Note: the PDK is modified. The flow below ran on IHP SG13G2 with a modified .lib file, in which the cells' delays, pin capacitances and power were randomly rescaled. The results are therefore not those of the original IHP SG13G2. The other PDK files (.lef, .gds, wire RC) are unchanged.

[src/rtl/cby_param_ccff_if.sv]
`default_nettype none
// ============================================================================
// Module   : cby_param_ccff_if
// Purpose  : Signal bundle for the Y-direction connection block. It carries
//            the routing tracks, the serial configuration chain controls and
//            the grid input pin drives.
// Revision : 1.0 - initial release
// ============================================================================
interface cby_param_ccff_if #(
   parameter int CHAN_W   = 13,
   parameter int NUM_IPIN = 11
);
   logic [CHAN_W-1:0]   chany_bottom_in;
   logic [CHAN_W-1:0]   chany_top_in;
   logic [CHAN_W-1:0]   chany_bottom_out;
   logic [CHAN_W-1:0]   chany_top_out;
   logic                config_enable;
   logic                ccff_head;
   logic                ccff_tail;
   logic                cfg_commit;
   logic                cfg_loaded;
   logic                cfg_error;
   logic [NUM_IPIN-1:0] ipin_out;

   // Fabric / configuration controller side
   modport master (
      output chany_bottom_in, chany_top_in, config_enable, ccff_head, cfg_commit,
      input  chany_bottom_out, chany_top_out, ccff_tail, cfg_loaded, cfg_error, ipin_out
   );

   // Connection block side
   modport slave (
      input  chany_bottom_in, chany_top_in, config_enable, ccff_head, cfg_commit,
      output chany_bottom_out, chany_top_out, ccff_tail, cfg_loaded, cfg_error, ipin_out
   );
endinterface
`default_nettype wire

[src/rtl/cby_param_ccff.sv]
`default_nettype none
// ============================================================================
// Module   : cby_param_ccff
// Purpose  : Parametrised Y-direction connection block. Vertical tracks pass
//            straight through; each grid input pin is driven by a MUX_SIZE
//            input routing mux whose select is loaded over a double-buffered
//            serial configuration chain. Pins below ceil(NUM_IPIN/2) feed
//            the right grid, the remainder feed the left grid.
// Revision : 1.0 - initial release
// ============================================================================
module cby_param_ccff #(
   parameter int CHAN_W   = 13,
   parameter int NUM_IPIN = 11,
   parameter int MUX_SIZE = 6,
   parameter int SEL_W    = 3
) (
   input  logic             prog_clk,
   input  logic             pReset,
   cby_param_ccff_if.slave  bus
);

   localparam int TOTAL  = NUM_IPIN * SEL_W;
   localparam int HALF   = MUX_SIZE / 2;
   localparam int STRIDE = CHAN_W / HALF;
   localparam int CW     = $clog2(TOTAL + 2);

   // Reject geometries where a select cannot address every mux input
   if ((MUX_SIZE % 2) != 0 || MUX_SIZE < 2 || (1 << SEL_W) <= MUX_SIZE) begin : g_param_check
      $error("cby_param_ccff: MUX_SIZE must be even, >= 2 and below 2**SEL_W");
   end

   logic [TOTAL-1:0]    r_shift_reg;
   logic [TOTAL-1:0]    r_active_sel;
   logic [CW-1:0]       r_bit_cnt;
   logic                r_cfg_loaded;
   logic                r_cfg_error;
   logic                w_frame_ok;
   logic [NUM_IPIN-1:0] w_ipin;

   // A commit only succeeds when exactly one full frame has been shifted in
   assign w_frame_ok = (r_bit_cnt == CW'(TOTAL));

   // Shadow chain: shifts on config_enable unless a commit claims the cycle
   always_ff @(posedge prog_clk or posedge pReset) begin
      if (pReset) begin
         r_shift_reg <= '0;
      end else if (!bus.cfg_commit && bus.config_enable) begin
         r_shift_reg <= {r_shift_reg[TOTAL-2:0], bus.ccff_head};
      end
   end

   // Frame length counter: saturates one past TOTAL so overshift is remembered
   always_ff @(posedge prog_clk or posedge pReset) begin
      if (pReset) begin
         r_bit_cnt <= '0;
      end else if (bus.cfg_commit) begin
         r_bit_cnt <= '0;
      end else if (bus.config_enable && (r_bit_cnt != CW'(TOTAL + 1))) begin
         r_bit_cnt <= r_bit_cnt + CW'(1);
      end
   end

   // Active selects and sticky status flags update only on a commit request
   always_ff @(posedge prog_clk or posedge pReset) begin
      if (pReset) begin
         r_active_sel <= '0;
         r_cfg_loaded <= 1'b0;
         r_cfg_error  <= 1'b0;
      end else if (bus.cfg_commit) begin
         if (w_frame_ok) begin
            r_active_sel <= r_shift_reg;
            r_cfg_loaded <= 1'b1;
         end else begin
            r_cfg_error  <= 1'b1;
         end
      end
   end

   // Per-pin routing mux; tap j reaches track (k + j*STRIDE) mod CHAN_W,
   // offering the bottom then the top copy of that track
   for (genvar k = 0; k < NUM_IPIN; k++) begin : g_pin
      logic [MUX_SIZE-1:0] w_mux_in;
      logic [SEL_W-1:0]    w_sel;
      logic                w_pin;

      assign w_sel = r_active_sel[k*SEL_W +: SEL_W];

      for (genvar j = 0; j < HALF; j++) begin : g_tap
         localparam int TRACK = (k + j * STRIDE) % CHAN_W;
         assign w_mux_in[2*j]   = bus.chany_bottom_in[TRACK];
         assign w_mux_in[2*j+1] = bus.chany_top_in[TRACK];
      end

      // Select 0 and out-of-range selects leave the pin disconnected (0)
      always_comb begin
         w_pin = 1'b0;
         for (int v = 1; v <= MUX_SIZE; v++) begin
            if (w_sel == SEL_W'(v)) begin
               w_pin = w_mux_in[v-1];
            end
         end
      end

      assign w_ipin[k] = w_pin;
   end

   assign bus.ipin_out         = w_ipin;
   assign bus.chany_bottom_out = bus.chany_top_in;
   assign bus.chany_top_out    = bus.chany_bottom_in;
   assign bus.ccff_tail        = r_shift_reg[TOTAL-1];
   assign bus.cfg_loaded       = r_cfg_loaded;
   assign bus.cfg_error        = r_cfg_error;

endmodule
`default_nettype wire

[src/flat_wrapper.sv]
// flat-port wrapper written by rule: the top's interface ports become plain ports
module cby_param_ccff_flat 
#(
   parameter int CHAN_W   = 13,
   parameter int NUM_IPIN = 11,
   parameter int MUX_SIZE = 6,
   parameter int SEL_W    = 3
)
  (prog_clk, pReset, bus_chany_bottom_in, bus_chany_top_in, bus_config_enable, bus_ccff_head, bus_cfg_commit, bus_chany_bottom_out, bus_chany_top_out, bus_ccff_tail, bus_cfg_loaded, bus_cfg_error, bus_ipin_out);
  cby_param_ccff_if #(.CHAN_W(CHAN_W), .NUM_IPIN(NUM_IPIN)) bus_i ();
  input  logic prog_clk;
  input  logic pReset;
  input wire logic [$bits(bus_i.chany_bottom_in)-1:0] bus_chany_bottom_in;
  input wire logic [$bits(bus_i.chany_top_in)-1:0] bus_chany_top_in;
  input wire logic [$bits(bus_i.config_enable)-1:0] bus_config_enable;
  input wire logic [$bits(bus_i.ccff_head)-1:0] bus_ccff_head;
  input wire logic [$bits(bus_i.cfg_commit)-1:0] bus_cfg_commit;
  output wire logic [$bits(bus_i.chany_bottom_out)-1:0] bus_chany_bottom_out;
  output wire logic [$bits(bus_i.chany_top_out)-1:0] bus_chany_top_out;
  output wire logic [$bits(bus_i.ccff_tail)-1:0] bus_ccff_tail;
  output wire logic [$bits(bus_i.cfg_loaded)-1:0] bus_cfg_loaded;
  output wire logic [$bits(bus_i.cfg_error)-1:0] bus_cfg_error;
  output wire logic [$bits(bus_i.ipin_out)-1:0] bus_ipin_out;
  assign bus_i.chany_bottom_in = bus_chany_bottom_in;
  assign bus_i.chany_top_in = bus_chany_top_in;
  assign bus_i.config_enable = bus_config_enable;
  assign bus_i.ccff_head = bus_ccff_head;
  assign bus_i.cfg_commit = bus_cfg_commit;
  assign bus_chany_bottom_out = bus_i.chany_bottom_out;
  assign bus_chany_top_out = bus_i.chany_top_out;
  assign bus_ccff_tail = bus_i.ccff_tail;
  assign bus_cfg_loaded = bus_i.cfg_loaded;
  assign bus_cfg_error = bus_i.cfg_error;
  assign bus_ipin_out = bus_i.ipin_out;
  cby_param_ccff #(.CHAN_W(CHAN_W), .NUM_IPIN(NUM_IPIN), .MUX_SIZE(MUX_SIZE), .SEL_W(SEL_W)) u_core (.prog_clk(prog_clk), .pReset(pReset), .bus(bus_i));
endmodule
[config.mk]
export PLATFORM = ihp-sg13g2
export DESIGN_NAME = cby_param_ccff_flat
export DESIGN_NICKNAME = d
export VERILOG_FILES = /design/src/rtl/cby_param_ccff_if.sv /design/src/rtl/cby_param_ccff.sv /design/src/flat_wrapper.sv
export SDC_FILE = /design/constraint.sdc
export NUM_CORES = 1
export LEC_CHECK = 0
export BUFFER_PORTS_ARGS = -buffer_cell sg13g2_buf_2
export CAP_MARGIN = 0
export CORE_MARGIN = 18
export CORE_UTILIZATION = 45
export DETAILED_ROUTE_END_ITERATION = 16
export LIB_FILES = /design/modified/sg13g2_stdcell_typ_1p20V_25C.lib
export PLACE_DENSITY = 0.67
export SETUP_SLACK_MARGIN = 0.1
export SLEW_MARGIN = 20
export SYNTH_ARGS = -nofsm -noshare
export SYNTH_HDL_FRONTEND = slang
export SYNTH_SLANG_ARGS = --single-unit
[constraint.sdc]
create_clock -name prog_clk -period 10.65 [get_ports prog_clk]
set_input_delay 1.5975 -clock prog_clk [delete_from_list [all_inputs] [get_ports prog_clk]]
set_output_delay 1.5975 -clock prog_clk [all_outputs]
set_load 0.02 [all_outputs]
[ihp-sg13g2_excerpts/config.mk]
# Some lines of ihp-sg13g2/config.mk
# A value set with ?= is a default, which the design's own settings replace.
export DONT_USE_CELLS += \
sg13g2_lgcp_1 \
sg13g2_sighold \
sg13g2_slgcp_1 \
sg13g2_dfrbp_2
export MIN_ROUTING_LAYER    ?= Metal2
export MAX_ROUTING_LAYER    ?= Metal5
[ihp-sg13g2_excerpts/tech.lef]
# Some lines of ihp-sg13g2/lef/sg13g2_tech.lef
LAYER Metal1
  TYPE ROUTING ;
  DIRECTION HORIZONTAL ;
  PITCH 0.42 ;
  WIDTH 0.16 ;
END Metal1
LAYER Metal2
  TYPE ROUTING ;
  DIRECTION VERTICAL ;
  PITCH 0.48 ;
  WIDTH 0.20 ;
END Metal2
LAYER Metal3
  TYPE ROUTING ;
  DIRECTION HORIZONTAL ;
  PITCH 0.42 ;
  WIDTH 0.20 ;
END Metal3
LAYER Metal4
  TYPE ROUTING ;
  DIRECTION VERTICAL ;
  PITCH 0.48 ;
  WIDTH 0.20 ;
END Metal4
LAYER Metal5
  TYPE ROUTING ;
  DIRECTION HORIZONTAL ;
  PITCH 0.42 ;
  WIDTH 0.20 ;
END Metal5
# Some lines of ihp-sg13g2/lef/sg13g2_stdcell.lef
SITE CoreSite
  CLASS CORE ;
  SIZE 0.48 BY 3.78 ;
END CoreSite
[ihp-sg13g2_excerpts/setRC.tcl]
# Some lines of ihp-sg13g2/setRC.tcl
# Resistance in kohm and capacitance in pF, per um of wire. Final timing uses extracted values instead.
set_layer_rc -layer Metal2 -resistance 2.53519E-03 -capacitance 1.69121E-04
set_layer_rc -layer Metal3 -resistance 1.54329E-03 -capacitance 1.82832E-04
set_layer_rc -layer Metal4 -resistance 6.31424E-04 -capacitance 1.66454E-04
set_layer_rc -layer Metal5 -resistance 6.84051E-04 -capacitance 8.57431E-05
set_wire_rc -signal -resistance 2.07259E-03 -capacitance 1.73072E-04
set_wire_rc -clock -resistance 2.48603E-03 -capacitance 1.44812E-04
[ihp-sg13g2_excerpts/modified/cells.lib]
/* modified .lib: these are not the original PDK's values */
/* An excerpt, not the whole library; the values are the modified ones that the flow read. Cells:
   for some kinds of gate, the type with the most total area after synthesis of run 1. Some cells of
   the worst setup path after synthesis of run 1 are included. Delay tables are given for some arcs
   of that path, cut to the rows and columns near its slews and loads. The other tables are samples,
   cut to their first index points. Everything else is left out. */
/* /design/modified/sg13g2_stdcell_typ_1p20V_25C.lib (modified) */
library (sg13g2_stdcell_typ_1p20V_25C) {
  delay_model : table_lookup;
  capacitive_load_unit (1,pf);
  leakage_power_unit : "1pW";
  time_unit : "1ns";
  voltage_unit : "1V";
  nom_voltage : 1.2;
  power_lut_template (POWER_7x7ds1) {
    variable_1 : input_transition_time;
    variable_2 : total_output_net_capacitance;
  }
  lu_table_template (TIMING_DELAY_7x7ds1) {
    variable_1 : input_net_transition;
    variable_2 : total_output_net_capacitance;
  }
  power_lut_template (passive_POWER_7x1ds1) {
    variable_1 : input_transition_time;
  }
  cell (sg13g2_a21oi_1) {
    area : 9.072;
    cell_leakage_power : 149.965;
    pin (Y) {
      direction : "output";
      function : "!((A1*A2)+B1)";
      timing () {
        related_pin : "A1";
        timing_sense : negative_unate;
        timing_type : combinational;
        cell_rise (TIMING_DELAY_7x7ds1) {
          index_1 ("0.0186, 0.0966");
          index_2 ("0.001, 0.0234");
          values ( \
            "0.0511321, 0.194786", \
            "0.0791861, 0.230167" \
          );
        }
      }
    }
    pin (A1) {
      direction : "input";
      capacitance : 0.00352629;
    }
    pin (A2) {
      direction : "input";
      capacitance : 0.0035679;
    }
    pin (B1) {
      direction : "input";
      capacitance : 0.0033676;
    }
  }
  cell (sg13g2_and2_1) {
    area : 9.072;
    cell_leakage_power : 140.362;
    pin (X) {
      direction : "output";
      function : "(A*B)";
      timing () {
        related_pin : "A";
        timing_sense : positive_unate;
        timing_type : combinational;
        cell_rise (TIMING_DELAY_7x7ds1) {
          index_1 ("0.0186, 0.0966");
          index_2 ("0.001, 0.0234");
          values ( \
            "0.121324, 0.2472", \
            "0.180232, 0.307888" \
          );
        }
      }
    }
    pin (A) {
      direction : "input";
      capacitance : 0.00223745;
    }
    pin (B) {
      direction : "input";
      capacitance : 0.00223179;
    }
  }
  cell (sg13g2_buf_1) {
    area : 7.2576;
    cell_leakage_power : 79.4282;
    pin (X) {
      direction : "output";
      function : "A";
      timing () {
        related_pin : "A";
        timing_sense : positive_unate;
        timing_type : combinational;
        cell_fall (TIMING_DELAY_7x7ds1) {
          index_1 ("0.0186, 0.0966");
          index_2 ("0.001, 0.0234, 0.039");
          values ( \
            "0.0816824, 0.167231, 0.2213", \
            "0.132496, 0.220311, 0.274482" \
          );
        }
      }
      internal_power () {
        related_pin : "A";
        rise_power (POWER_7x7ds1) {
          index_1 ("0.0186, 0.0966");
          index_2 ("0.001, 0.0234, 0.039");
          values ( \
            "0.00651444, 0.00698184, 0.00696983", \
            "0.00620508, 0.00658819, 0.00667574" \
          );
        }
      }
    }
    pin (A) {
      direction : "input";
      capacitance : 0.00255763;
    }
  }
  cell (sg13g2_dfrbpq_1) {
    area : 48.9888;
    cell_leakage_power : 398.202;
    pin (Q) {
      direction : "output";
      function : "IQ";
      timing () {
        related_pin : "CLK";
        timing_sense : non_unate;
        timing_type : rising_edge;
        cell_rise (TIMING_DELAY_7x7ds1) {
          index_1 ("0.0186, 0.0966, 0.174");
          index_2 ("0.001, 0.0234, 0.039");
          values ( \
            "0.225089, 0.319041, 0.381416", \
            "0.279192, 0.373971, 0.436513", \
            "0.316155, 0.41076, 0.473286" \
          );
        }
      }
    }
    pin (CLK) {
      direction : "input";
      capacitance : 0.00326822;
      internal_power () {
        rise_power (passive_POWER_7x1ds1) {
          index_1 ("0.0186, 0.0966, 0.174");
          values ( \
            "0.010384, 0.0100209, 0.0100457" \
          );
        }
      }
    }
    pin (D) {
      direction : "input";
      capacitance : 0.00167515;
    }
    pin (RESET_B) {
      direction : "input";
      capacitance : 0.00600226;
    }
    ff (IQ,IQN) {
      clear : "RESET_B'";
      clocked_on : "CLK";
      next_state : "D";
    }
  }
  cell (sg13g2_inv_1) {
    area : 5.4432;
    cell_leakage_power : 78.754;
    pin (Y) {
      direction : "output";
      function : "!(A)";
      timing () {
        related_pin : "A";
        timing_sense : negative_unate;
        timing_type : combinational;
        cell_rise (TIMING_DELAY_7x7ds1) {
          index_1 ("0.0186, 0.0966");
          index_2 ("0.001, 0.0234, 0.039");
          values ( \
            "0.0326979, 0.134986, 0.203738", \
            "0.0633351, 0.202533, 0.274024" \
          );
        }
      }
    }
    pin (A) {
      direction : "input";
      capacitance : 0.00255203;
    }
  }
  cell (sg13g2_mux2_1) {
    area : 18.144;
    cell_leakage_power : 320.241;
    pin (X) {
      direction : "output";
      function : "(!S*A0)+(S*A1)";
      timing () {
        related_pin : "A0";
        timing_sense : positive_unate;
        timing_type : combinational;
        cell_fall (TIMING_DELAY_7x7ds1) {
          index_1 ("0.0186, 0.0966");
          index_2 ("0.001, 0.0234");
          values ( \
            "0.163271, 0.288315", \
            "0.216355, 0.343231" \
          );
        }
      }
      internal_power () {
        related_pin : "S";
        rise_power (POWER_7x7ds1) {
          index_1 ("0.0186, 0.0966, 0.174");
          index_2 ("0.001, 0.0234, 0.039");
          values ( \
            "0.0107106, 0.0111597, 0.0111921", \
            "0.0106028, 0.0110291, 0.0110981", \
            "0.010566, 0.0109088, 0.0109815" \
          );
        }
      }
    }
    pin (A0) {
      direction : "input";
      capacitance : 0.00286397;
    }
    pin (A1) {
      direction : "input";
      capacitance : 0.00297115;
    }
    pin (S) {
      direction : "input";
      capacitance : 0.00520182;
    }
  }
  cell (sg13g2_mux4_1) {
    area : 38.1024;
    pin (X) {
      direction : "output";
      function : "(A0*(!S0*!S1))+(A1*(S0*!S1))+(A2*(!S0*S1))+(A3*(S0*S1))";
      timing () {
        related_pin : "A2";
        timing_sense : positive_unate;
        timing_type : combinational;
        cell_fall (TIMING_DELAY_7x7ds1) {
          index_1 ("0.0186, 0.0966");
          index_2 ("0.001, 0.0234, 0.039");
          values ( \
            "0.285405, 0.421567, 0.48807", \
            "0.339073, 0.475254, 0.542499" \
          );
        }
      }
    }
    pin (A0) {
      direction : "input";
      capacitance : 0.00286587;
    }
    pin (A1) {
      direction : "input";
      capacitance : 0.00284253;
    }
    pin (A2) {
      direction : "input";
      capacitance : 0.00286448;
    }
    pin (A3) {
      direction : "input";
      capacitance : 0.00292809;
    }
    pin (S0) {
      direction : "input";
      capacitance : 0.00849624;
    }
    pin (S1) {
      direction : "input";
      capacitance : 0.00516859;
    }
  }
  cell (sg13g2_nand3b_1) {
    area : 12.7008;
    cell_leakage_power : 181.607;
    pin (Y) {
      direction : "output";
      function : "!(!A_N*B*C)";
      timing () {
        related_pin : "A_N";
        timing_sense : positive_unate;
        timing_type : combinational;
        cell_rise (TIMING_DELAY_7x7ds1) {
          index_1 ("0.0186, 0.0966");
          index_2 ("0.001, 0.0234, 0.039");
          values ( \
            "0.0565551, 0.123085, 0.167717", \
            "0.0909974, 0.158179, 0.202962" \
          );
        }
      }
    }
    pin (A_N) {
      direction : "input";
      capacitance : 0.00251149;
    }
    pin (B) {
      direction : "input";
      capacitance : 0.00335959;
    }
    pin (C) {
      direction : "input";
      capacitance : 0.00337852;
    }
  }
  cell (sg13g2_nor2b_1) {
    area : 9.072;
    cell_leakage_power : 173.243;
    pin (Y) {
      direction : "output";
      function : "!(A+!B_N)";
      timing () {
        related_pin : "A";
        timing_sense : negative_unate;
        timing_type : combinational;
        cell_rise (TIMING_DELAY_7x7ds1) {
          index_1 ("0.0186, 0.0966, 0.174");
          index_2 ("0.001, 0.0234, 0.039");
          values ( \
            "0.0618135, 0.294154, 0.451948", \
            "0.101945, 0.35588, 0.513875", \
            "0.123579, 0.414404, 0.574891" \
          );
        }
      }
    }
    pin (A) {
      direction : "input";
      capacitance : 0.00318659;
    }
    pin (B_N) {
      direction : "input";
      capacitance : 0.00246986;
    }
  }
  cell (sg13g2_o21ai_1) {
    area : 9.072;
    cell_leakage_power : 127.906;
    pin (Y) {
      direction : "output";
      function : "!((A1+A2)*B1)";
      timing () {
        related_pin : "A1";
        timing_sense : negative_unate;
        timing_type : combinational;
        cell_rise (TIMING_DELAY_7x7ds1) {
          index_1 ("0.0186, 0.0966");
          index_2 ("0.001, 0.0234");
          values ( \
            "0.0949149, 0.31755", \
            "0.135395, 0.363565" \
          );
        }
      }
    }
    pin (A1) {
      direction : "input";
      capacitance : 0.00340527;
    }
    pin (A2) {
      direction : "input";
      capacitance : 0.00337401;
    }
    pin (B1) {
      direction : "input";
      capacitance : 0.00324173;
    }
  }
  cell (sg13g2_or3_1) {
    area : 12.7008;
    cell_leakage_power : 121.923;
    pin (X) {
      direction : "output";
      function : "(A+B+C)";
      timing () {
        related_pin : "A";
        timing_sense : positive_unate;
        timing_type : combinational;
        cell_rise (TIMING_DELAY_7x7ds1) {
          index_1 ("0.0186, 0.0966, 0.174");
          index_2 ("0.001, 0.0234, 0.039");
          values ( \
            "0.0813411, 0.166568, 0.221643", \
            "0.132857, 0.218581, 0.273605", \
            "0.167881, 0.254981, 0.309957" \
          );
        }
      }
    }
    pin (A) {
      direction : "input";
      capacitance : 0.00290554;
    }
    pin (B) {
      direction : "input";
      capacitance : 0.00283095;
    }
    pin (C) {
      direction : "input";
      capacitance : 0.00269145;
    }
  }
  cell (sg13g2_xnor2_1) {
    area : 14.5152;
    cell_leakage_power : 196.715;
    pin (Y) {
      direction : "output";
      function : "!(A^B)";
      timing () {
        related_pin : "A";
        timing_sense : non_unate;
        timing_type : combinational;
        cell_rise (TIMING_DELAY_7x7ds1) {
          index_1 ("0.0186, 0.0966, 0.174");
          index_2 ("0.001, 0.0234");
          values ( \
            "0.0636434, 0.218106", \
            "0.0958672, 0.255742", \
            "0.115885, 0.288249" \
          );
        }
      }
    }
    pin (A) {
      direction : "input";
      capacitance : 0.00573423;
    }
    pin (B) {
      direction : "input";
      capacitance : 0.00519008;
    }
  }
}
(results with the modified .lib)
Cells and area after synthesis of run 1, for the excerpt's cell types.
Instances and area: dfrbpq_1 (count 74, total area 3625.2 µm²); mux2_1 (count 84, total area 1524.1 µm²); mux4_1 (count 11, total area 419.1 µm²); buf_1 (count 37, total area 268.5 µm²); and2_1 (count 11, total area 99.8 µm²); nor2b_1 (count 11, total area 99.8 µm²); xnor2_1 (count 2, total area 29.0 µm²); o21ai_1 (count 3, total area 27.2 µm²); nand3b_1 (count 2, total area 25.4 µm²); or3_1 (count 2, total area 25.4 µm²); inv_1 (count 4, total area 21.8 µm²); a21oi_1 (count 2, total area 18.1 µm²); other types (17) (count 30, total area 486.3 µm²); total (count 273, total area 6669.7 µm²).

Worst setup path after synthesis of run 1, arc by arc. No wires, ideal clock.

Path type: input to output. Input arrival: 1.5975 ns.

Arc by arc: mux2_1 (pins A0 to X, edges fall to fall, input slew 0.0000 ns, load 0.0028 pF, cell delay 0.1608 ns); mux4_1 (pins A2 to X, edges fall to fall, input slew 0.0576 ns, load 0.0025 pF, cell delay 0.3215 ns); buf_1 (pins A to X, edges fall to fall, input slew 0.0625 ns, load 0.0200 pF, cell delay 0.1839 ns).

Arrival: 2.2637 ns. Required time: 9.0525 ns. Setup slack: 6.7888 ns.

(results with the modified .lib)
==> results of run 1 <==
worst max-delay path: cells and delay by family:
family / cells / cell delay [ns]
mux: 2 / 0.61
buf+inv: 2 / 0.33
cell usage after synthesis, types with 2 or more instances:
| library cell | number |
|---|---|
| a21oi_1 | 2 |
| and2_1 | 11 |
| buf_1 | 37 |
| buf_16 | 3 |
| buf_2 | 4 |
| buf_8 | 2 |
| dfrbpq_1 | 74 |
| inv_1 | 4 |
| mux2_1 | 84 |
| mux2_2 | 4 |
| mux4_1 | 11 |
| nand2_1 | 2 |
| nand2b_1 | 2 |
| nand3b_1 | 2 |
| nor2_1 | 3 |
| nor2b_1 | 11 |
| o21ai_1 | 3 |
| or3_1 | 2 |
| xnor2_1 | 2 |
layout make-up:
cell class | count | area (sq um) | share of cell area, %
clock buffer | 23 | 446 | 6.02
multi-input combinational | 149 | 2530 | 34.2
sequential | 74 | 3630 | 48.9
timing repair buffer | 91 | 787 | 10.6
inverter | 4 | 21.8 | 0.294
through the flow:
stage	cell area, sq um	util, %	power, mW	worst slack [ns]
2_1_floorplan	6670	-	0.436	6.20
3_3_place_gp	6970	49.0	0.452	6.22
3_5_place_dp	6970	49.0	0.452	6.11
4_1_cts	7420	52.1	0.674	6.50
5_1_grt	7420	52.1	0.693	6.44
6_report	7420	52.1	0.669	6.52
cells in the final DEF, fill, tap and decap left out, types with 2 or more instances in the layout:
cell type  Yosys  final
or3_1          2      2
buf_1         37     21
nand2b_1       2      2
nand2_1        2      2
o21ai_1        3      3
dfrbpq_1      74     74
and2_1        11     11
mux2_2         4      4
xnor2_1        2      2
a21oi_1        2      2
buf_2          4     76
mux2_1        84     84
inv_1          4      4
mux4_1        11     11
buf_8          2     16
nor2_1         3      3
nor2b_1       11     11
nand3b_1       2      2
kinds of logic (layout without fill, tap and decap cells):
family	Yosys count	after routing	synth area share, %
compound gates	6	6	0.871
xor+xnor	3	3	0.653
buf+inv	50	118	7.64
flops	74	74	54.4
mux	99	99	30.3
simple gates	41	41	6.15
worst max path at each step:
stage	to	slack, ns
2_1_floorplan	u_core.bus.cfg_error$_DFFE_PP0P_	6.20
3_3_place_gp	u_core.r_active_sel[29]$_DFFE_PP0P_	6.22
3_5_place_dp	u_core.r_active_sel[29]$_DFFE_PP0P_	6.11
4_1_cts	bus_ipin_out[10]	6.50
5_1_grt	bus_ipin_out[10]	6.44
6_report	bus_ipin_out[10]	6.52
metal layers:
metal	vias up	global-route usage (%)	part of all wire, %
Metal1	1135	-	-
Metal2	964	15.4	56
Metal3	16	9.40	42
Metal4	3	0.0734	1.5
Metal5	-	0	0.13
power by group:
group          total [mW]  internal (mW)  switching, mW
logic              0.0459         0.0277         0.0181
registers           0.399          0.385         0.0143
clock network       0.224          0.145         0.0782
total               0.669          0.558          0.111
==> metrics.cfg, run 1 <==
[outcome]
run_status=complete, but fails checks
violations=fanout limit

[die]
start_util_pct=46.9
fp.coreArea_sq_mm=0.0142
dieArea_sq_mm=0.0249
row_count=31
fp.dieW_um=158
n_tap_cell=0
fp.dieH_um=158
io_pins=71

[clock_tree]
h-tree-depth=4
clock_path_buffers=2
clkSinkCount=74
insertion_delay_ns=0.58
ctsResizeCount=0
postCtsSetupBuffers=0
cts_buffers=17
cts_root_buffer=buf_4
cts_tree=built
clk_pin_slew_ns=0.06
hold_buffers=0

[worst_setup_path]
slowest_stage=mux4_1
cpPeakStageDelay_ns=0.38
crit_path_cell_trace=buf_2, mux2_1, mux4_1, buf_2
path_max_fanout=4
path_class=in -> out
crit_top_cell=buf_2
cp.arrival_ns=2.53
worstSetupEndpointType=primary output
r2r_setup_slack_ns=7.46
required_ns=9.05
cp-start-kind=input pin
rr_endpoint=u_core.r_active_sel[29]$_DFFE_PP0P_
r2r-start=u_core.r_bit_cnt[0]$_DFFE_PP0P_
rr_worst_depth=7
critPathLaunch=bus_chany_bottom_in[10]

[global_route]
antenna_found_initial=0
grt_remaining_overflow=0
grt_pass1_wl_mm=16.6
gr-usage-all-layers_pct=6.05
grt_pass1_vias=2427
grt_max_degree=17

[logic_synthesis]
synth_nets=304
synth_seq_area_share_pct=54.4
ys.flop_type=dfrbpq_1
synth.largest_area_cell=dfrbpq_1
postSynthAreaPerCell_sq_um=24.4
yosys.area.top_type_share_pct=54.4
syn_area_sq_mm=0.00667
yosys.cell_types.count=29
synth_area_leaders=dfrbpq_1 54%, mux2_1 23%, mux4_1 6.3%
ys_ff_latch=74
synthCells=273
synth_warnings=1

[timing]
finalCriticalPeriod_ns=4.13
fin_skew_ns=0.00675
drv_fanout=1
fin_crit_sh_pct=38.8
fmax_mhz=242
slew-limit-headroom_pct=74.8
maxSlewViolCount=0
rsz0062_at_grt=false
setup-tns-final_ns=0
final-setup-viol-count=0
tightest_slew_ns=0.631
hold_viol=0
whs_ns=0.420

[worst_hold_path]
hold_class=reg -> reg
min_path_cells=1
worstHoldEndpoint=u_core.bus.cfg_error$_DFFE_PP0P_
min_from=u_core.bus.cfg_error$_DFFE_PP0P_

[routing]
dr.pass1.iters=4
metal3WireLength_mm=4.38
routed-wl-metal4_um=156
viasPerCell=6.21
vias=2118
postRouteAntennaNets=0
routed_wl_mm=10.4
wl_metal2_mm=5.85
drc=0
wire_per_inst_um=30.5
drt_iter0_markers=80

[power]
powerDensity_mw_per_mm2=90.2
p_leak_nw=512
ir_worst_vdd_uv=1440

[final_layout]
syn_to_final_growth_pct=11.2
fillers=769
num_antenna_cells=0
drive_gt1_share_pct=29.3
layout.nets=368
stdcell_count=341

[placement]
hpwl_mm=8.24
place_inst=318
place.gp.congestion=0.458
portBuffers=70

[job]
drv_cap=0

Note: power is estimated with default switching activity, not from simulation.
==> run 2, diff against run 1 <==
--- a/config.mk
+++ b/config.mk
@@ -11,7 +11,7 @@
 export CORE_UTILIZATION = 45
 export DETAILED_ROUTE_END_ITERATION = 16
 export LIB_FILES = /design/modified/sg13g2_stdcell_typ_1p20V_25C.lib
-export PLACE_DENSITY = 0.67
+export PLACE_DENSITY = 0.69
 export SETUP_SLACK_MARGIN = 0.1
 export SLEW_MARGIN = 20
 export SYNTH_ARGS = -nofsm -noshare
==> constraint.sdc (replaced) <==
create_clock -name prog_clk -period 3.7 [get_ports prog_clk]
set_input_delay 0.555 -clock prog_clk [delete_from_list [all_inputs] [get_ports prog_clk]]
set_output_delay 0.555 -clock prog_clk [all_outputs]
set_load 0.02 [all_outputs]
(results with the modified .lib)
==> run 2 against run 1 <==
  * Total power grew to 2.9 times the previous value
  * Largest cell class unchanged
  * Clock power grew to 2.9 times the previous value
  * Critical path type is now reg -> out
  * Critical path depth is 1 lower
  * The run still ends with fanout limit unresolved
  * Global-route usage hardly changed
==> metrics.cfg, run 2 (synthesis results as in run 1) <==
[global_route]
grt_pass1_vias=2453  ; +1.1%
grt_max_degree=17  ; unchanged
grt_remaining_overflow=0  ; unchanged
grt_pass1_wl_mm=16.6  ; about the same
gr-usage-all-layers_pct=6.01  ; -0.040 points
antenna_found_initial=0  ; unchanged

[power]
comb_power_share_pct=6.9  ; about the same
ir_worst_vdd_uv=3780  ; +160%
p_int_mw=1.60  ; +190%
p_switching_mw=0.324  ; +190%
seqPwrFrac_pct=59.6  ; about the same
p_leak_nw=517  ; +1.1%
p_clk_share_pct=33.6  ; about the same
switching_share_pct=16.8  ; +0.23 points
powerDensity_mw_per_mm2=260  ; +190%

[timing]
setup-tns-final_ns=0  ; unchanged
rsz0062_at_grt=false
fmax_mhz=419
hold_viol=0  ; unchanged
drv_fanout=1  ; unchanged
tightest_slew_ns=0.432  ; -0.199 ns
final-setup-viol-count=0  ; unchanged
fin_skew_ns=0.0100  ; +0.00328 ns
fin_crit_sh_pct=64.5
finalCriticalPeriod_ns=2.39
maxSlewViolCount=0  ; unchanged
slew-limit-headroom_pct=82.8  ; +7.9 points

[routing]
postRouteAntennaNets=0  ; unchanged
drc=0  ; unchanged
routed_wl_mm=10.8  ; +3.8%
vias=2160  ; +2.0%
drt_iter0_markers=68  ; -15%
viasPerCell=6.30  ; +1.4%
dr.pass1.iters=4  ; unchanged
wire_per_inst_um=31.5  ; +3.2%

[outcome]
violations=fanout limit
run_status=complete, but fails checks

[job]
drv_cap=0  ; unchanged

[clock_tree]
clk_pin_slew_ns=0.06  ; about the same
clock_path_buffers=2  ; unchanged
h-tree-depth=4  ; unchanged
postCtsSetupBuffers=0  ; unchanged
cts_buffers=17  ; unchanged
insertion_delay_ns=0.58  ; about the same
clkSinkCount=74  ; unchanged
hold_buffers=0  ; unchanged
cts_tree=built
cts_root_buffer=buf_4
ctsResizeCount=0  ; unchanged

[die]
fp.coreArea_sq_mm=0.0142  ; unchanged
n_tap_cell=0  ; unchanged
io_pins=71  ; unchanged
dieArea_sq_mm=0.0249  ; unchanged
fp.dieW_um=158  ; unchanged
row_count=31  ; unchanged
fp.dieH_um=158  ; unchanged
start_util_pct=46.9  ; unchanged

[final_layout]
drive_gt1_share_pct=29.2  ; -0.17 points
fillers=740  ; -3.8%
final_cell_mix=84 x mux2_1, 76 x buf_2, 74 x dfrbpq_1, 23 x buf_1, 16 x buf_8
layout_commonest_cell=mux2_1
stdcell_count=343  ; +0.59%
num_antenna_cells=0  ; unchanged
syn_to_final_growth_pct=11.4
layout.nets=370  ; +0.54%

[placement]
place_inst=320  ; +0.63%
hpwl_mm=8.42  ; +2.2%
place.gp.congestion=0.450  ; -1.7%
portBuffers=70  ; unchanged

[worst_setup_path]
crit_family=multiplexers
cpPeakStageDelay_ns=0.37  ; about the same
path_max_fanout=5  ; +1
r2r-start=u_core.r_bit_cnt[0]$_DFFE_PP0P_
worstSetupEndpointType=primary output
cp_num_buf_inv=1  ; -1
critPathLaunch=u_core.r_active_sel[16]$_DFFE_PP0P_
required_ns=3.14  ; -5.91 ns
crit_path_cell_trace=mux2_1, mux4_1, buf_2
path_class=reg -> out
cp-start-kind=flip-flop
cp.arrival_ns=1.83  ; -0.70 ns
slowest_stage=mux4_1

[worst_hold_path]
hold_class=in -> reg
min_from=bus_ccff_head

## run 2: changes by cell type in the layout (fill, tap and decap cells not counted)
cell / delta
buf_1: +2
## run 2: final timing paths
path / to / slack [ns] / cells past startpoint
worst max-delay path: bus_ipin_out[5] / 1.31 / 3
worst min-delay path: u_core.r_shift_reg[0]$_DFFE_PP0P_ / 0.29 / 2
worst max register to register: u_core.r_active_sel[28]$_DFFE_PP0P_ / 1.42 / 5
worst min register to register: u_core.bus.cfg_error$_DFFE_PP0P_ / 0.41 / 1
max in group asynchronous: u_core.r_active_sel[26]$_DFFE_PP0P_ / 2.33 / 4
min in group asynchronous: u_core.r_active_sel[32]$_DFFE_PP0P_ / 0.74 / 3
## run 2: worst register-to-register path, delay by kind of cell, from the launching register on
kind	cells	stage delay [ns]
flops	1	0.39
mux	1	0.42
simple gates	2	0.54
buf+inv	2	0.77
## run 2: layout make-up
class	count	area [sq um]	share of cell area, %
flip-flops and latches	74	3630	48.8
inverters	4	21.8	0.293
clock buffers	23	446	6.01
repair buffers	93	802	10.8
multi-input cells	149	2530	34.1
## run 2: power by group through the flow
stage	registers, mW	clock network [mW]	logic (mW)
final	1.15	0.648	0.132
after global routing	1.16	0.690	0.144
after CTS	1.15	0.657	0.134
after detailed placement	1.17	0	0.134
after global placement	1.17	0	0.131
after floorplan	1.16	0	0.0981
## run 2: per-stage QoR
step | hold WS [ns] | cell area [sq um] | worst slack [ns] | utilization [%] | power [mW]
after CTS | 0.287 | 7430 | 1.29 | 52.2 | 1.94
after global routing | 0.268 | 7430 | 1.20 | 52.2 | 1.99
final | 0.294 | 7430 | 1.31 | 52.2 | 1.93
after global placement | 0.386 | 6980 | 1.16 | 49.1 | 1.30
after detailed placement | 0.388 | 6980 | 1.15 | 49.1 | 1.30
after floorplan | 0.434 | 6670 | 0.291 | - | 1.26
## run 2: layer usage
| layer | share of wire (%) | track usage, % | up-vias | routed length (um) |
|---|---|---|---|---|
| Metal1 | - | - | 1144 | - |
| Metal2 | 58 | 15.8 | 1003 | 6300 |
| Metal3 | 40 | 9.01 | 13 | 4360 |
| Metal4 | 1.2 | 0 | 0 | 129 |
| Metal5 | 0 | 0 | - | 0 |
==> run 3, diff against run 2 <==
--- a/config.mk
+++ b/config.mk
@@ -11,7 +11,7 @@
 export CORE_UTILIZATION = 45
 export DETAILED_ROUTE_END_ITERATION = 16
 export LIB_FILES = /design/modified/sg13g2_stdcell_typ_1p20V_25C.lib
-export PLACE_DENSITY = 0.69
+export PLACE_DENSITY = 0.67
 export SETUP_SLACK_MARGIN = 0.1
 export SLEW_MARGIN = 20
 export SYNTH_ARGS = -nofsm -noshare
==> constraint.sdc (replaced) <==
create_clock -name prog_clk -period 2.2 [get_ports prog_clk]
set_input_delay 0.33 -clock prog_clk [delete_from_list [all_inputs] [get_ports prog_clk]]
set_output_delay 0.33 -clock prog_clk [all_outputs]
set_load 0.02 [all_outputs]
(results with the modified .lib)
==> run 3 against run 2 <==
  * Critical endpoint unchanged
  * Largest power group unchanged
  * The flow still finishes with violations (fanout limit)
  * Clock-buffer cell count did not move
  * Highest routed layer unchanged
  * Wire length shrank 1.7%
  * Global-route usage hardly changed
  * Sequential share of layout area down 1.1 points
  * Worst setup slack worse by 1.2 ns
  * Total power up 68%
==> metrics.cfg, run 3 (synthesis results as in run 1) <==
[outcome]
run_status=complete, but fails checks
violations=fanout limit

[worst_setup_path]
path_max_fanout=4  ; -1
slowest_stage=mux4_1
cp.arrival_ns=1.76  ; -0.07 ns
worstSetupEndpointType=primary output
critPathLaunch=u_core.r_active_sel[16]$_DFFE_PP0P_
r2r_setup_slack_ns=0.34  ; -1.08 ns
rr_worst_depth=5  ; unchanged
required_ns=1.87  ; -1.27 ns
path_class=reg -> out
r2r-start=u_core.r_bit_cnt[0]$_DFFE_PP0P_
crit_path_cell_trace=mux2_1, mux4_1, buf_8
cpPeakStageDelay_ns=0.40  ; +0.03 ns
rr_endpoint=u_core.r_active_sel[9]$_DFFE_PP0P_
cp-start-kind=flip-flop

[die]
dieArea_sq_mm=0.0249  ; unchanged
io_pins=71  ; unchanged
row_count=31  ; unchanged
start_util_pct=46.9  ; unchanged
fp.dieH_um=158  ; unchanged
fp.coreArea_sq_mm=0.0142  ; unchanged
fp.dieW_um=158  ; unchanged
n_tap_cell=0  ; unchanged

[placement]
hpwl_mm=8.36  ; -0.71%
pre_cts_ws_ns=0.293  ; -0.853 ns
place_inst=323  ; +0.94%
dpl_cell_area_sq_mm=0.00703  ; +0.68%
place.gp.congestion=0.458  ; +1.7%
portBuffers=70  ; unchanged

[job]
drv_cap=0  ; unchanged

[final_layout]
post-route-cell-area_sq_mm=0.00764  ; +2.9%
multiInputGateArea_sq_mm=0.00253  ; unchanged
seqCellArea_sq_mm=0.00365  ; +0.55%
stdcell_count=364  ; +6.1%
layout_commonest_cell=mux2_1
fillers=772  ; +4.3%
num_antenna_cells=0  ; unchanged
layout.nets=391  ; +5.7%
drive_gt1_share_pct=32.4  ; +3.3 points
fin_util_pct=53.7  ; +1.5 points
final_cell_mix=84 x mux2_1, 80 x buf_2, 63 x dfrbpq_1, 38 x buf_1, 18 x buf_8
syn_to_final_growth_pct=14.6

[power]
p_leak_nw=497  ; -4.0%
powerDensity_mw_per_mm2=424  ; +63%
ir_worst_vdd_uv=3670  ; -2.9%

[timing]
rsz0062_at_grt=true
worst_slack_ns=0.108  ; -1.20 ns
final-setup-viol-count=0  ; unchanged
setup-tns-final_ns=0  ; unchanged
maxSlewViolCount=0  ; unchanged
fmax_mhz=478
drv_fanout=1  ; unchanged
tightest_slew_ns=0.382  ; -0.0495 ns
hold_viol=0  ; unchanged
finalCriticalPeriod_ns=2.09
fin_skew_ns=0.00351  ; -0.00652 ns
fin_crit_sh_pct=95.1
slew-limit-headroom_pct=84.7  ; +2.0 points

[routing]
metal3WireLength_mm=4.25  ; -2.7%
wire_per_inst_um=29.2  ; -7.4%
drc=0  ; unchanged
vias=2194  ; +1.6%
drt_iter0_markers=88  ; +29%
postRouteAntennaNets=0  ; unchanged
dr.pass1.iters=4  ; unchanged
wl_metal2_mm=6.32  ; +0.30%
routed_wl_mm=10.6  ; -1.7%
viasPerCell=6.03  ; -4.3%
routed-wl-metal4_um=45  ; -65%

[global_route]
antenna_found_initial=0  ; unchanged
grt_pass1_wl_mm=16.5  ; -0.60%
grt_remaining_overflow=0  ; unchanged
grt_pass1_vias=2419  ; -1.4%
gr-usage-all-layers_pct=6.04  ; +0.036 points
grt_max_degree=17  ; unchanged

[clock_tree]
cts_tree=built
clock_path_buffers=2  ; unchanged
cts_buffers=17  ; unchanged
clk_pin_slew_ns=0.06  ; about the same
clkSinkCount=74  ; unchanged
h-tree-depth=4  ; unchanged
insertion_delay_ns=0.57  ; about the same
cts_root_buffer=buf_4

[worst_hold_path]
worstHoldEndpoint=u_core.r_shift_reg[0]$_DFFE_PP0P_
min_path_cells=2  ; unchanged
hold_class=in -> reg
min_from=bus_ccff_head

==> run 3: cell types whose count changed in the layout (fill, tap and decap cells not counted) <==
| cell | change |
|---|---|
| inv_2 | +1 |
| buf_1 | +15 |
| dfrbpq_2 | +11 |
| dfrbpq_1 | -11 |
| inv_1 | -1 |
| buf_8 | +2 |
| buf_2 | +4 |
==> run 3: per-stage QoR <==
stage	hold slack (ns)	total power, mW
floorplan	0.434	2.11
global placement	0.382	2.19
detailed placement	0.387	2.19
CTS	0.0575	3.27
global route	0.0506	3.37
finish	0.0778	3.24
==> run 3: critical path, delay by kind of cell, from the launching register on <==
kind,cells,cell delay (ns)
muxes,2,0.69
DFF,1,0.32
buffers and inverters,1,0.18
==> run 3: where the power goes <==
part	internal [mW]	switching, mW
clock network	0.702	0.384
registers	1.86	0.0712
logic	0.135	0.0874
total	2.70	0.543
==> run 3: timing repair <==
item,in CTS,in global routing
resized for setup,11,2
hold buffers,0,0
setup buffers,3,15
setup endpoints to repair,11,11
endpoints found under the hold margin,0,0
==> run 3: worst max-delay path by stage <==
| stage | to | cells after the start |
|---|---|---|
| after global routing | bus_ipin_out[8] | 3 |
| final | bus_ipin_out[5] | 3 |
| after floorplan | u_core.bus.cfg_error$_DFFE_PP0P_ | 1 |
| after global placement | u_core.r_active_sel[25]$_DFFE_PP0P_ | 6 |
| after CTS | bus_ipin_out[2] | 3 |
| after detailed placement | u_core.r_active_sel[9]$_DFFE_PP0P_ | 6 |
==> run 3: metal layers <==
metal	global-route usage [%]	part of all wire, %
Metal2	15.9	60
Metal3	9.07	40
Metal4	0	0.42
Metal5	0	0
==> run 3: layout make-up <==
| type | instances | area share, % |
|---|---|---|
| multi-input cells | 149 | 33.2 |
| flip-flops and latches | 74 | 47.7 |
| inverters | 4 | 0.309 |
| clock buffers | 23 | 5.84 |
| repair buffers | 114 | 13.0 |
